`config.mk`:
```
export PLATFORM = asap7
export DESIGN_NAME = sid_bus_if_mc
export DESIGN_NICKNAME = d
export VERILOG_FILES = /design/src/rtl/sid_bus_if_mc.sv
export SDC_FILE = /design/constraint.sdc
export NUM_CORES = 1
export LEC_CHECK = 0
export ABC_CLOCK_PERIOD_IN_PS = 450
export BUFFER_PORTS_ARGS = -buffer_cell BUFx2_ASAP7_75t_R
export CORE_ASPECT_RATIO = 0.5
export CORE_UTILIZATION = 60
export CORNER = WC
export CTS_BUF_LIST = BUFx4_ASAP7_75t_R
export DETAILED_ROUTE_END_ITERATION = 6
export PLACE_DENSITY = 0.92
export RECOVER_POWER = 50
export SLEW_MARGIN = 10
export SYNTH_ARGS = -nofsm -noshare
export SYNTH_HDL_FRONTEND = slang
export SYNTH_SLANG_ARGS = --single-unit
```
`constraint.sdc`:
```
# times in ps, capacitances in fF
create_clock -name clk -period 450 [get_ports clk]
set_input_delay 22.5 -clock clk [delete_from_list [all_inputs] [get_ports clk]]
set_output_delay 22.5 -clock clk [all_outputs]
set_load 5 [all_outputs]
```
`src/rtl/sid_bus_if_mc.sv`:
```
// CPU-side bus front end: synchronises and debounces the pads, qualifies phi2,
// queues write cycles in a small FIFO and serves read data back to the CPU.
module sid_bus_if_mc #(
  parameter int AW       = 5,
  parameter int NCS      = 2,
  parameter int DB_LEN   = 4,
  parameter int RISE_LEN = 7,
  parameter int FDEPTH   = 4,
  localparam int CSW     = (NCS > 1) ? $clog2(NCS) : 1
) (
  input  logic           clk,
  input  logic           rst_n,
  input  logic [AW-1:0]  pad_a_i,
  input  logic [7:0]     pad_d_i,
  output logic [7:0]     pad_d_o,
  output logic           pad_d_oe,
  input  logic           pad_r_wn_i,
  input  logic [NCS-1:0] pad_csn_i,
  input  logic           pad_phi2_i,
  output logic           clk_en,
  output logic           wr_valid,
  input  logic           wr_ready,
  output logic [CSW-1:0] wr_cs,
  output logic [AW-1:0]  wr_addr,
  output logic [7:0]     wr_data,
  output logic [CSW-1:0] bus_rcs,
  output logic [AW-1:0]  bus_raddr,
  input  logic [7:0]     bus_rdata,
  output logic           rd_strobe,
  output logic           ovf,
  input  logic           ovf_clr
);

  localparam int NB = AW + 9 + NCS;
  localparam int PW = (FDEPTH > 1) ? $clog2(FDEPTH) : 1;
  localparam int CW = PW + 1;
  localparam int EW = CSW + AW + 8;
  localparam logic [NB-1:0] DB_RST = {{NCS{1'b1}}, {(AW + 9){1'b0}}};
  localparam logic [3:0] DB_LAST   = 4'(DB_LEN - 1);
  localparam logic [3:0] RISE_LAST = 4'(RISE_LEN - 1);
  localparam logic [CW-1:0] FULL_CNT = CW'(FDEPTH);

  typedef enum logic {PH_LOW, PH_HIGH} ph_t;

  logic [NB-1:0] raw;
  logic [NB-1:0] s1_q, s2_q;
  logic          p1_q, p2_q;

  logic [NB-1:0] db_q, db_d;
  logic [3:0]    dbc_q [NB];
  logic [3:0]    dbc_d [NB];

  logic [AW-1:0]  a_db;
  logic [7:0]     d_db;
  logic           rwn_db;
  logic [NCS-1:0] csn_db;
  logic           sel;
  logic [CSW-1:0] sel_idx;

  ph_t        ph_q, ph_d;
  logic [3:0] rc_q, rc_d;
  logic       clk_en_q, clk_en_d;

  logic [EW-1:0] mem_q [FDEPTH];
  logic [PW-1:0] wp_q, wp_d, rp_q, rp_d;
  logic [CW-1:0] cnt_q, cnt_d;
  logic          ovf_q, ovf_d;
  logic          push_req, push, pop, full;

  logic [7:0] dout_q;
  logic       oe_q, oe_d;

  assign raw = {pad_csn_i, pad_r_wn_i, pad_d_i, pad_a_i};

  // Chip selects synchronise to their inactive level so reset never fakes a select
  always_ff @(posedge clk or negedge rst_n) begin
    if (!rst_n) begin
      s1_q <= DB_RST;
      s2_q <= DB_RST;
      p1_q <= 1'b0;
      p2_q <= 1'b0;
    end else begin
      s1_q <= raw;
      s2_q <= s1_q;
      p1_q <= pad_phi2_i;
      p2_q <= p1_q;
    end
  end

  always_comb begin
    db_d = db_q;
    for (int i = 0; i < NB; i++) begin
      dbc_d[i] = '0;
      if (s2_q[i] != db_q[i]) begin
        if (dbc_q[i] == DB_LAST) db_d[i] = s2_q[i];
        else                     dbc_d[i] = dbc_q[i] + 4'd1;
      end
    end
  end

  always_ff @(posedge clk or negedge rst_n) begin
    if (!rst_n) begin
      db_q <= DB_RST;
      for (int i = 0; i < NB; i++) dbc_q[i] <= '0;
    end else begin
      db_q <= db_d;
      for (int i = 0; i < NB; i++) dbc_q[i] <= dbc_d[i];
    end
  end

  assign a_db   = db_q[AW-1:0];
  assign d_db   = db_q[AW+7:AW];
  assign rwn_db = db_q[AW+8];
  assign csn_db = db_q[NB-1:AW+9];

  // Scanning downward leaves the lowest active index as the winner
  always_comb begin
    sel     = 1'b0;
    sel_idx = '0;
    for (int i = NCS - 1; i >= 0; i--) begin
      if (!csn_db[i]) begin
        sel     = 1'b1;
        sel_idx = CSW'(i);
      end
    end
  end

  always_comb begin
    ph_d     = ph_q;
    rc_d     = '0;
    clk_en_d = 1'b0;
    case (ph_q)
      PH_LOW: begin
        if (p2_q) begin
          if (rc_q == RISE_LAST) ph_d = PH_HIGH;
          else                   rc_d = rc_q + 4'd1;
        end
      end
      PH_HIGH: begin
        if (!p2_q) begin
          ph_d     = PH_LOW;
          clk_en_d = 1'b1;
        end
      end
      default: ph_d = PH_LOW;
    endcase
  end

  always_ff @(posedge clk or negedge rst_n) begin
    if (!rst_n) begin
      ph_q     <= PH_LOW;
      rc_q     <= '0;
      clk_en_q <= 1'b0;
    end else begin
      ph_q     <= ph_d;
      rc_q     <= rc_d;
      clk_en_q <= clk_en_d;
    end
  end

  // A push into a full FIFO survives only when the head leaves in the same cycle
  always_comb begin
    push_req = clk_en_q & ~rwn_db & sel;
    full     = (cnt_q == FULL_CNT);
    pop      = (cnt_q != '0) & wr_ready;
    push     = push_req & (~full | pop);
    wp_d     = push ? wp_q + PW'(1) : wp_q;
    rp_d     = pop ? rp_q + PW'(1) : rp_q;
    cnt_d    = cnt_q + CW'(push) - CW'(pop);
    ovf_d    = ovf_q;
    if (ovf_clr)          ovf_d = 1'b0;
    if (push_req && !push) ovf_d = 1'b1;
    oe_d     = rwn_db & sel & (ph_q == PH_HIGH);
  end

  always_ff @(posedge clk or negedge rst_n) begin
    if (!rst_n) begin
      wp_q   <= '0;
      rp_q   <= '0;
      cnt_q  <= '0;
      ovf_q  <= 1'b0;
      dout_q <= '0;
      oe_q   <= 1'b0;
    end else begin
      wp_q   <= wp_d;
      rp_q   <= rp_d;
      cnt_q  <= cnt_d;
      ovf_q  <= ovf_d;
      dout_q <= bus_rdata;
      oe_q   <= oe_d;
    end
  end

  always_ff @(posedge clk) begin
    if (push) mem_q[wp_q] <= {sel_idx, a_db, d_db};
  end

  assign {wr_cs, wr_addr, wr_data} = mem_q[rp_q];
  assign wr_valid  = (cnt_q != '0);
  assign clk_en    = clk_en_q;
  assign rd_strobe = clk_en_q & rwn_db & sel;
  assign bus_rcs   = sel_idx;
  assign bus_raddr = a_db;
  assign ovf       = ovf_q;
  assign pad_d_o   = dout_q;
  assign pad_d_oe  = oe_q;

endmodule

```
### Yosys cells after proc, flatten, opt, wreduce, memory -nomap -nowiden

Memories as Yosys holds them, arrays and structs flattened.
Cells that the tools add are included.

| word-level totals | value |
|---|---|
| bits in registers | 137 |
| bits in writable memories | 56 |
| memories | 1 |
| output and inout bits | 33 |
| bits in latches | 0 |
| bits in read-only memories | 0 |

| cells by class | value |
|---|---|
| divide/modulo/power cells | 0 |
| reduce and logical (&&, ||, !) cells | 20 |
| mux-type cells | 48 |
| bitwise operators | 12 |
| multiply operators | 0 |
| equal/unequal tests | 34 |
| shifts and indexed selects | 0 |
| $add $sub $neg | 21 |
| $lt $le $gt $ge | 0 |

Memories:

| memory | words | bits a word | rd ports | clocked after memory_dff | write ports | RTL line | text |
|---|---|---|---|---|---|---|---|
| mem_q | 4 | 14 | 1 | 0 | 1 | 64 | `logic [EW-1:0] mem_q [FDEPTH];` |

Operators by type and width:

| operator | count |
|---|---|
| 4-bit two-way mux | 35 |
| 4-bit by 1-bit adder with 4-bit output (second input constant) | 17 |
| 4-bit by 2-bit == test with 1-bit output (second input constant) | 16 |
| 2-bit AND reduction | 16 |
| 1-bit != test | 16 |
| 1-bit two-way mux | 12 |
| 1-bit bitwise AND | 8 |
| 2-bit by 1-bit adder with 2-bit output (second input constant) | 2 |
| 4-bit by 3-bit == test with 1-bit output (second input constant) | 1 |
| 3-bit by 1-bit adder with 3-bit output | 1 |
| 3-bit == test (second input constant) | 1 |
| 1-bit inverter | 3 |
| 3-bit nonzero test | 1 |
| 3-bit by 1-bit subtractor with 3-bit output | 1 |
| 1-bit case mux with 2 select lines | 1 |
| 2-bit nonzero test | 1 |
| 1-bit logical AND | 1 |
| 1-bit logical NOT | 1 |
| 1-bit OR | 1 |

### Depth between registers and ports, before layout

Gate-level depths: netlist of the first run.

| depth | value |
|---|---|
| depth after elaboration | 7 |
| mapped depth | 8 |
| depth with buffers taken out | 7 |

### Worst setup path before layout of the first run

No wires, ideal clock.

| timing | value |
|---|---|
| kind | register to register |
| start | register cnt_q[1] |
| end | register cnt_q[2] |
| clock period less this slack | 435.3 ps |
| data required time | 415.5 ps |
| arrival | 400.8 ps |
| path slack | 14.7 ps |
| cell stages (with the launch flop) | 8 |
| cells stage by stage | DFFASRHQNx1 > NAND3x1 > NAND2x1 > NOR2x1 > AO21x1 > NAND2x1 > FAx1 > XNOR2x2 |

| on the way | value |
|---|---|
| word-level cells in the longest chain between the ends | 6 |
| elaborated cells on any way between the ends | 8 |
| classes of those cells | 2 x add/sub; 1 x eq/ne; 4 x bitwise; 1 x reduce/logical |

Ends and longest elaborated chain:

| element | RTL line | text |
|---|---|---|
| start, declared | 66 | `logic [CW-1:0] cnt_q, cnt_d;` |
| start signal, assigned | 187 | `cnt_q <= cnt_d;` |
| 3-bit nonzero test * | n/a |  |
| named net wr_valid | 21 | `output logic wr_valid,` |
| 1-bit bitwise AND * | 165 | `pop = (cnt_q != '0) & wr_ready;` |
| 1-bit OR | 166 | `push = push_req & (~full \| pop);` |
| 1-bit bitwise AND | 166 |  |
| 3-bit by 1-bit adder with 3-bit output | 169 | `cnt_d = cnt_q + CW'(push) - CW'(pop);` |
| 3-bit by 1-bit subtractor with 3-bit output * | 169 |  |
| named net cnt_d[2] | 66 |  |

The timed path passes the listed nets; every way through them passes the cells marked *.
A chain may end at the register's enable or synchronous reset.

### Worst setup path in the final report of the first run

| timing | value |
|---|---|
| start | register rp_q[0] |
| end | output port wr_data[0] |

| on the way | value |
|---|---|
| word-level cells in the longest chain between the ends | 1 |

Ends and longest elaborated chain:

| element | RTL line | text |
|---|---|---|
| start, declared | 65 | `logic [PW-1:0] wp_q, wp_d, rp_q, rp_d;` |
| start signal, assigned | 186 | `rp_q <= rp_d;` |
| memory read 4 x 14 bit | n/a |  |
| end, declared | 25 | `output logic [7:0] wr_data,` |

No other way between the ends.

==> results of run 1 <==
-- report_power, final --
group | internal [µW] | switching, µW
Clock | 65.4 | 134
Sequential | 424 | 76.5
Combinational | 248 | 229
Total | 738 | 439
-- layer usage --
metal / wire length, µm / track usage [%]
M2: 705 / 21.31
M5: 50 / 2.203
M6: 0 / 0
M7: 0 / 0
M4: 212 / 2.766
M3: 1165 / 22.26
-- state kept, by name, indices dropped and copies added, names as in the netlist --
name / count
clk_en: 1
cnt_q: 3
db_q: 16
dbc_q: 64
mem_q: 56
ovf: 1
p1_q: 1
p2_q: 1
pad_d_o: 8
pad_d_oe: 1
ph_q: 1
rc_q: 4
rp_q: 2
s1_q: 16
s2_q: 16
wp_q: 2
-- cell families (layout without fill, tap and decap cells) --
logic type	after synthesis	in the layout	synth area share, %
AOI/OAI and AO/OA	140	140	11.98
xor gates and xnor gates	55	55	7.220
adders and majority gates	1	1	0.1671
buffers and inverters	135	348	6.289
DFF	193	193	55.87
other	1	137	0.03580
and+or+nand+nor	255	255	18.44
-- Yosys cell counts (2+ instances only) --
cell type / count / share of area, %
AND2x2: 92 / 6.6
AND3x1: 36 / 2.6
AND4x1: 2 / 0.17
AND4x2: 3 / 0.29
AO21x1: 37 / 2.6
AOI21x1: 42 / 4.0
BUFx12f: 2 / 0.43
BUFx2: 18 / 1.1
BUFx3: 2 / 0.14
BUFx6f: 6 / 0.72
DFFASRHQNx1: 137 / 43
DFFHQNx1: 56 / 13
INVx1: 104 / 3.7
NAND2x1: 43 / 3.1
NOR2x1: 57 / 4.1
OA211x2: 16 / 1.5
OA21x2: 44 / 3.7
OR3x1: 20 / 1.4
XNOR2x2: 21 / 2.8
XOR2x2: 34 / 4.5
-- per-stage QoR --
stage / utilization, % / setup TNS, ps / std cells / instance area [µm²] / setup WS, ps
final: 72.87 / -37.93 / 1203 / 146.6 / -7.209
after global routing: 72.87 / -240.7 / 1203 / 146.6 / -21.11
after CTS: 72.20 / -8.521 / 1184 / 145.3 / -4.424
after detailed placement: 66.17 / 0 / 1037 / 133.1 / 27.23
after global placement: 66.17 / 0 / 1037 / 133.1 / 38.25
after floorplan: - / 0 / 916 / 128.1 / 14.73
-- worst min-delay path: stages --
cell	delay, ps
BUFx2	19
BUFx2	23
BUFx2	23
BUFx2	24
OAI22x1	11
BUFx2	28
-- final timing paths --
check                         start           to  slack (ps)  cells after the start
setup / recovery            rp_q[0]   wr_data[0]          -7                      6
hold / removal              ovf_clr          ovf           7                      6
setup reg to reg           cnt_q[1]  mem_q[0][0]           8                      7
hold reg to reg             s1_q[8]      s2_q[8]          64                      1
max in group asynchronous     rst_n     s1_q[14]          93                      5
min in group asynchronous     rst_n    dbc_q[50]          19                      5
-- area by class of cell --
cell class | instances | area (µm²) | area share [%]
Sequential cell | 193 | 68.26 | 46.55
Multi-Input combinational cell | 451 | 46.31 | 31.58
Timing Repair Buffer | 210 | 16.40 | 11.19
Tie cell | 137 | 5.992 | 4.087
Inverter | 106 | 4.695 | 3.202
Tap cell | 74 | 2.158 | 1.472
Clock buffer | 18 | 1.837 | 1.253
Clock inverter | 14 | 0.9769 | 0.6662
-- repair_timing --
item                       in CTS  in global routing
hold endpoints to repair      101                 15
hold buffers                  111                 15
setup endpoints to repair      14                 16
gates cloned                    3                  1
pin swaps                       0                  1
setup buffers                   1                  3
==> summary.md, run 1 <==
| Metric | Value |
|---|---|
| Routed Antenna Nets | `0` |
| Final Hold Fails | `0` |
| Slew headroom | `-66.09%` |
| Bufs and invs on worst path | `3` |
| Via/cell ratio | `6.504` |
| First-pass GRT wire length | `between 3000 and 4000 µm` |
| Max Cap Viol | `0` |
| Routed vias | `7824` |
| Die area | `268.2 µm²` |
| Drt wl/cell | `about 1.8 µm` |
| Period minus WS final | `457.2 ps` |
| Top FF cell, synth | `DFFASRHQNx1` |
| Post-route worst setup slack | `-7.209 ps` |
| Largest net degree at the start of global routing | `73` |
| Setup Skew | `9.184 ps` |
| DRC viols | `0` |
| Max incr delay on CP | `~95 ps` |
| Final setup viols | `11` |
| Commonest non-fill, non-tap cells in the layout | `187 x BUFx2, 137 x DFFASRHQNx1, 137 x TIEHIx1` |
| Post-synthesis cell area | `between 100 and 150 µm²` |
| Worst setup path category | `register to output pin` |
| Num rows | `37` |
| Layout area overhead | `20.01%` |
| Vias in the first global route | `roughly 7500` |
| Num ports | `62` |
| Critical path, cell by cell | `BUFx6f, BUFx12f, NAND2x2, OA211x2, AO21x1, BUFx3` |
| Slew @ Worst Pin | `roughly 530 ps` |
| Share of cells above drive strength 1 | `40.48%` |
| Die Ht | `12.09 µm` |
| CTS buffer count | `17` |
| Top delay family on crit path | `buffers and inverters` |
| Ant diodes | `0` |
| Clock-pin slew on the worst setup and hold paths | `roughly 45 ps` |
| Layout fillers | `790` |
| Synth cell types | `28` |
| Core Box Area | `201.2 µm²` |
| Required time of the critical path | `428 ps` |
| DRT iter0 DRCs | `224` |
| Achievable clock frequency | `2187 MHz` |
| CTS tree | `done` |
| Total global routing overflow | `0` |
| Detail Placement HPWL | `approximately 1300 µm` |
| Initial Util | `60.72%` |
| Hold Crit Class | `input pin to register` |
| DR pass1 iterations | `4` |
| Routed WL | `2134 µm` |
| Final Power | `1178 µW` |
| Clock insertion delay at the later pin of the skew report | `116 ps` |
| Die Wd | `22.18 µm` |
| CP max-delay cell | `DFFASRHQNx1` |
| Max Slew Vio Count | `73` |
| Yosys reg bits | `193` |
| Crit. End Element | `output pin` |
| Crit path DAT | `between 400 and 500 ps` |
| Commonest non-fill, non-tap cell in the layout | `BUFx2` |
| Largest driver fanout on the critical path | `6` |
| Peak supply drop | `3042 µV` |
| Pleak | `1.535 µW` |
| Sequential fraction of the synthesis area | `between 50% and 60%` |
| Mapped Cells | `780` |
| Ys async rst share | `70.98%` |
| RSZ-0062 raised after global routing | `true` |
| Failing checks | `slew limit, setup timing` |
| Cell Pwr Density | `8033 mW/mm²` |
| Final period utilization | `101.6%` |
| CTS sink count | `between 150 and 200` |
| Nets@finish | `about 1100` |
| # port buffers | `61` |
| GPL Wtd Cong | `0.5457` |
| Crit start category | `register` |
| Outcome | `complete, but fails checks` |
| YS warnings | `1` |
| Total track usage | `9.950%` |
| Htree depth | `4` |
| Avg Cell Area, Syn | `0.1566 µm²` |
| Clock Tree Buf Depth | `2` |
| Root buf cell | `BUFx4` |
| Final hold slack | `7.235 ps` |
(Power assumes the default switching activity.)
==> run 2: changes to the inputs <==
--- a/config.mk
+++ b/config.mk
@@ -8,11 +8,11 @@
 export ABC_CLOCK_PERIOD_IN_PS = 450
 export BUFFER_PORTS_ARGS = -buffer_cell BUFx2_ASAP7_75t_R
 export CORE_ASPECT_RATIO = 0.5
-export CORE_UTILIZATION = 60
+export CORE_UTILIZATION = 45
 export CORNER = WC
 export CTS_BUF_LIST = BUFx4_ASAP7_75t_R
 export DETAILED_ROUTE_END_ITERATION = 6
-export PLACE_DENSITY = 0.92
+export PLACE_DENSITY = 0.75
 export RECOVER_POWER = 50
 export SLEW_MARGIN = 10
 export SYNTH_ARGS = -nofsm -noshare
==> summary.md, run 2 (synthesis results as in run 1) <==
| Metric | Value |
|---|---|
| Routed vias | `7629` |
| Largest net degree at the start of global routing | `70` |
| Max reg flops | `64` |
| Top flop regs | `dbc_q x64, mem_q x56` |
| Core Box Area | `263.9 µm²` |
| Clock-pin slew on the worst setup and hold paths | `~45 ps` |
| GPL Wtd Cong | `~0.55` |
| Max Slew Vio Count | `70` |
| Dpl cells | `around 1000` |
| Final hold slack | `10.52 ps` |
| P_sw | `around 440 µW` |
| Clock insertion delay at the later pin of the skew report | `119 ps` |
| Reg2reg end | `mem_q[3][0]` |
| Drt wl/cell | `1.625 µm` |
| Period minus WS final | `456.6 ps` |
| Achievable clock frequency | `2190 MHz` |
| Hold path endpoint | `rp_q[0]` |
| Outcome | `complete, but fails checks` |
| Final period utilization | `101.5%` |
| Failing checks | `slew limit, setup timing` |
| Min-Delay Startpoint | `wr_ready` |
| Multi-input gate area | `46.25 µm²` |
| Routed length on M4 | `129 µm` |
| Switching share of power | `between 30% and 40%` |
| Layout fillers | `1284` |
| Slew headroom | `-50.09%` |
| Post-route insts no fill | `roughly 1200` |
| Worst Setup SP | `rp_q[0]` |
| Clock Tree Buf Depth | `2` |
| Commonest non-fill, non-tap cells in the layout | `193 x BUFx2, 137 x DFFASRHQNx1, 137 x TIEHIx1` |
| Seq. cell area | `68.26 µm²` |
| CTS sink count | `roughly 190` |
| Via/cell ratio | `6.258` |
| First-pass GRT wire length | `3286 µm` |
| CP max-delay cell | `DFFASRHQNx1` |
| Reg power frac | `42.2%` |
| DRT iter0 DRCs | `129` |
| Cell Pwr Density | `7994 mW/mm²` |
| Fin util | `roughly 56%` |
| CTS buffer count | `17` |
| Die Ht | `13.65 µm` |
| Htree depth | `4` |
| WL M2 | `728 µm` |
| Routed Antenna Nets | `0` |
| Commonest non-fill, non-tap cell in the layout | `BUFx2` |
| Top sig layer | `M5` |
| Die area | `roughly 350 µm²` |
| Comb pwr share | `40.0%` |
| Hold depth | `5` |
| Die Wd | `25.30 µm` |
| Ant diodes | `0` |
| Nets@finish | `1152` |
| RR Startpoint | `cnt_q[1]` |
| Final Power | `1183 µW` |
| DP Worst Slack | `26.71 ps` |
| Worst setup path category | `register to output pin` |
| Largest driver fanout on the critical path | `29` |
| Crit path DAT | `434 ps` |
| Initial Util | `46.29%` |
| RSZ-0062 raised after global routing | `true` |
| Peak supply drop | `3937 µV` |
| Largest Register | `dbc_q` |
| M3 WL | `1061 µm` |
| Clock Power Share | `17.7%` |
| Total global routing overflow | `0` |
| R2R depth | `7` |
| Vias in the first global route | `7411` |
| DR pass1 iterations | `3` |
| DRC viols | `0` |
| Required time of the critical path | `428 ps` |
| Root buf cell | `BUFx4` |
| Pleak | `~1.5 µW` |
| # port buffers | `a little over 60` |
| Total track usage | `7.404%` |
| Setup Skew | `9.469 ps` |
| Int Pwr | `738.3 µW` |
| Share of cells above drive strength 1 | `40.79%` |
| Crit start category | `register` |
| Max Cap Viol | `0` |
| Crit. End Element | `output pin` |
| Final Hold Fails | `0` |
| Critical path, cell by cell | `BUFx6f, BUFx12f, OA211x2, AO21x1, BUFx3` |
| Slew @ Worst Pin | `480.3 ps` |
| Post-route worst setup slack | `-6.619 ps` |
| Reg2Reg Setup Slack | `12 ps` |
| Final setup viols | `14` |
| Num rows | `42` |
| Routed WL | `1981 µm` |
| Num ports | `62` |
| Hold Crit Class | `input pin to register` |
| Detail Placement HPWL | `approximately 1200 µm` |
| CTS tree | `done` |
| Max incr delay on CP | `100 ps` |
| Layout area overhead | `21.16%` |
## run 2: cell types whose count changed in the layout (fill, tap and decap cells not counted), moves of 2 or more
| cell | change |
|---|---|
| BUFx2 | +6 |
| INVx3 | -4 |
| BUFx6f | -3 |
| INVx6 | +3 |
| BUFx3 | +2 |
| CKINVDCx5p33 | +2 |
| INVx4 | +2 |
## run 2: per-layer routing
metal	GRT usage (%)	up-vias
M7	0	-
M6	0	0
M5	2.092	0
M4	2.289	73
M3	16.23	303
M2	15.43	4267
M1	-	2986
## run 2: critical path, delay by kind of cell, from the launching register on
family                 cells  cell delay, ps
buffers and inverters      3             118
DFF                        1             100
AOI/OAI and AO/OA          2              92
## run 2: how the worst max path moves through the flow
stage                         to  slack, ps  cells past startpoint
finish                wr_data[4]         -7                      5
global route          wr_addr[3]        -28                      6
CTS                   wr_data[4]         -8                      5
detailed placement  mem_q[3][12]         27                      7
global placement     mem_q[3][9]         35                      7
floorplan               cnt_q[2]         15                      7
## run 2: layout make-up
type | instances | share of cell area [%]
tie | 137 | 4.048
multi-input combinational | 451 | 31.24
clock buffer | 17 | 1.172
inverter | 106 | 3.171
timing repair buffer | 216 | 11.42
tap | 84 | 1.655
sequential | 193 | 46.11
clock inverter | 15 | 1.182
## run 2: power groups by stage
stage | registers, µW | clock network (µW) | logic [µW]
after global placement | 510 | 0 | 418
after floorplan | 495 | 0 | 365
after global routing | 506 | 226 | 496
after detailed placement | 512 | 0 | 424
after CTS | 500 | 213 | 475
final | 500 | 210 | 474
## run 2: through the flow
step | setup TNS, ps | cell area (µm²)
floorplan | 0 | 128.1
global placement | 0 | 133.4
detailed placement | 0 | 133.4
CTS | -89.21 | 148.3
global route | -357.2 | 148.0
finish | -48.86 | 148.0
## run 2: timing repair
action / in CTS / in global routing
cloned: 3 / 0
hold buffers: 137 / 0
pin swaps: 1 / 1
endpoints found under the hold margin: 99 / 0
setup endpoints to repair: 14 / 15
setup buffers: 1 / 1
==> run 3: changes to the inputs <==
--- a/config.mk
+++ b/config.mk
@@ -14,6 +14,7 @@
 export DETAILED_ROUTE_END_ITERATION = 6
 export PLACE_DENSITY = 0.75
 export RECOVER_POWER = 50
+export REMOVE_ABC_BUFFERS = 1
 export SLEW_MARGIN = 10
 export SYNTH_ARGS = -nofsm -noshare
 export SYNTH_HDL_FRONTEND = slang
==> constraint.sdc (replaced) <==
# times in ps, capacitances in fF
create_clock -name clk -period 450 [get_ports clk]
set_input_delay 135 -clock clk [delete_from_list [all_inputs] [get_ports clk]]
set_output_delay 135 -clock clk [all_outputs]
set_load 5 [all_outputs]
==> summary.md, run 3 (synthesis results as in run 1) <==
| Metric | Value |
|---|---|
| Root buf cell | `BUFx4` |
| Final setup viols | `16` |
| Crit start category | `register` |
| CTS tree | `done` |
| Period minus WS final | `564.8 ps` |
| Pleak | `1.475 µW` |
| Reg power frac | `41.4%` |
| Total global routing overflow | `0` |
| Share of cells above drive strength 1 | `35.55%` |
| Hold Crit Class | `input pin to register` |
| Largest driver fanout on the critical path | `12` |
| Die Wd | `roughly 25 µm` |
| Max Cap Viol | `0` |
| Crit. End Element | `output pin` |
| DRT iter0 DRCs | `141` |
| Top delay family on crit path | `buffers and inverters` |
| RSZ-0062 raised after global routing | `true` |
| Multi-input gate area | `46.44 µm²` |
| Max incr delay on CP | `94 ps` |
| DP Worst Slack | `0.9204 ps` |
| Post-route worst setup slack | `-114.8 ps` |
| Final period utilization | `125.5%` |
| First-pass GRT wire length | `about 3200 µm` |
| Clock-pin slew on the worst setup and hold paths | `44 ps` |
| Seq. cell area | `68.26 µm²` |
| Die area | `345.4 µm²` |
| Routed Antenna Nets | `0` |
| Drt wl/cell | `between 1.5 and 2 µm` |
| Clock insertion delay at the later pin of the skew report | `between 100 and 150 ps` |
| Slew headroom | `-51.71%` |
| Final Hold Fails | `0` |
| Setup Skew | `9.380 ps` |
| Total track usage | `7.056%` |
| Num ports | `62` |
| GPL Wtd Cong | `~0.52` |
| Cell Pwr Density | `between 8000 and 9000 mW/mm²` |
| Clock Power Share | `~17%` |
| DRC viols | `0` |
| Worst setup path category | `register to output pin` |
| Required time of the critical path | `315 ps` |
| Max reg flops | `64` |
| Crit path DAT | `430 ps` |
| Core Box Area | `roughly 260 µm²` |
| Commonest non-fill, non-tap cells in the layout | `137 x DFFASRHQNx1, 137 x TIEHIx1, 103 x INVx1` |
| Failing checks | `slew limit, setup timing` |
| CTS buffer count | `17` |
| Final Power | `1181 µW` |
| Clock Tree Buf Depth | `2` |
| Routed vias | `7220` |
| Switching share of power | `36.65%` |
| Critical path, cell by cell | `BUFx6f, BUFx12f, NAND2x1, OA211x2, AO21x1, BUFx3` |
| Vias in the first global route | `6964` |
| Die Ht | `13.65 µm` |
| Peak supply drop | `3673 µV` |
| Max Slew Vio Count | `a little over 70` |
| Num rows | `42` |
| # port buffers | `61` |
| Bufs and invs on worst path | `3` |
| Final hold slack | `14.37 ps` |
| Via/cell ratio | `6.435` |
| Achievable clock frequency | `1771 MHz` |
| Largest net degree at the start of global routing | `72` |
| Routed WL | `1884 µm` |
| Layout area overhead | `15.36%` |
| Layout fillers | `about 1200` |
| Slew @ Worst Pin | `485.5 ps` |
| Outcome | `complete, but fails checks` |
| CTS sink count | `between 150 and 200` |
| CP max-delay cell | `DFFASRHQNx1` |
| Int Pwr | `746.5 µW` |
| DR pass1 iterations | `4` |
| Top flop regs | `dbc_q x64, mem_q x56` |
| Detail Placement HPWL | `~1300 µm` |
| Htree depth | `4` |
| Nets@finish | `1055` |
| Largest Register | `dbc_q` |
| Fin util | `53.40%` |
| P_sw | `432.8 µW` |
| Initial Util | `roughly 46%` |
| Ant diodes | `0` |
| Comb pwr share | `a little over two fifths` |
## run 3: changes by cell type in the layout (fill, tap and decap cells not counted), moves of 3 or more
cell	change
BUFx2	-108
INVx3	+4
BUFx3	+3
BUFx5	+3
BUFx6f	+3
INVx4	-3
## run 3: metrics by stage
stage | instances | TNS (ps) | instance area [µm²]
3_5_place_dp | 1056 | 0 | 134.6
2_1_floorplan | 887 | -3766 | 125.1
4_1_cts | 1100 | -1712 | 139.3
5_1_grt | 1122 | -1970 | 140.9
6_report | 1122 | -1619 | 140.9
3_3_place_gp | 1056 | 0 | 134.6
## run 3: area by class of cell
type,instances,share of cell area (%)
well taps,84,1.738
tie cells,137,4.252
flip-flops and latches,193,48.43
clock buffers,19,1.376
repair buffers,119,7.272
multi-input cells,451,32.95
inverters,106,3.331
clock inverters,13,0.6517
## run 3: power by group through the flow
stage	registers, µW	clock network, µW	logic (µW)
final	488	200	493
after global placement	502	0	436
after detailed placement	504	0	441
after CTS	488	203	488
after global routing	494	216	516
after floorplan	525	0	326
## run 3: worst paths after layout
path,start,endpoint,slack (ps),cells after the start
worst max-delay path,rp_q[0],wr_data[3],-115,6
min in group asynchronous,rst_n,pad_d_o[2],128,1
worst min-delay path,pad_d_i[1],s1_q[6],14,1
max in group asynchronous,rst_n,db_q[12],58,2
worst max register to register,cnt_q[2],mem_q[0][6],10,7
worst min register to register,s1_q[11],s2_q[11],62,1
## run 3: repair_timing
action | 4_1_cts | 5_1_grt
setup buffers | 10 | 1
setup endpoints to repair | 17 | 25
resized for setup | 32 | 6
endpoints found under the hold margin | 0 | 20
cloned | 2 | 1
pin swaps | 1 | 1
hold buffers | 0 | 20
## run 3: layer usage
| layer | GRT usage [%] | part of all wire [%] | routed length, µm |
|---|---|---|---|
| M7 | 0 | 0 | 0 |
| M6 | 0 | 0 | 0 |
| M5 | 2.092 | 3.2 | 61 |
| M4 | 2.379 | 6.6 | 125 |
| M3 | 14.82 | 52 | 973 |
| M2 | 15.19 | 38 | 723 |
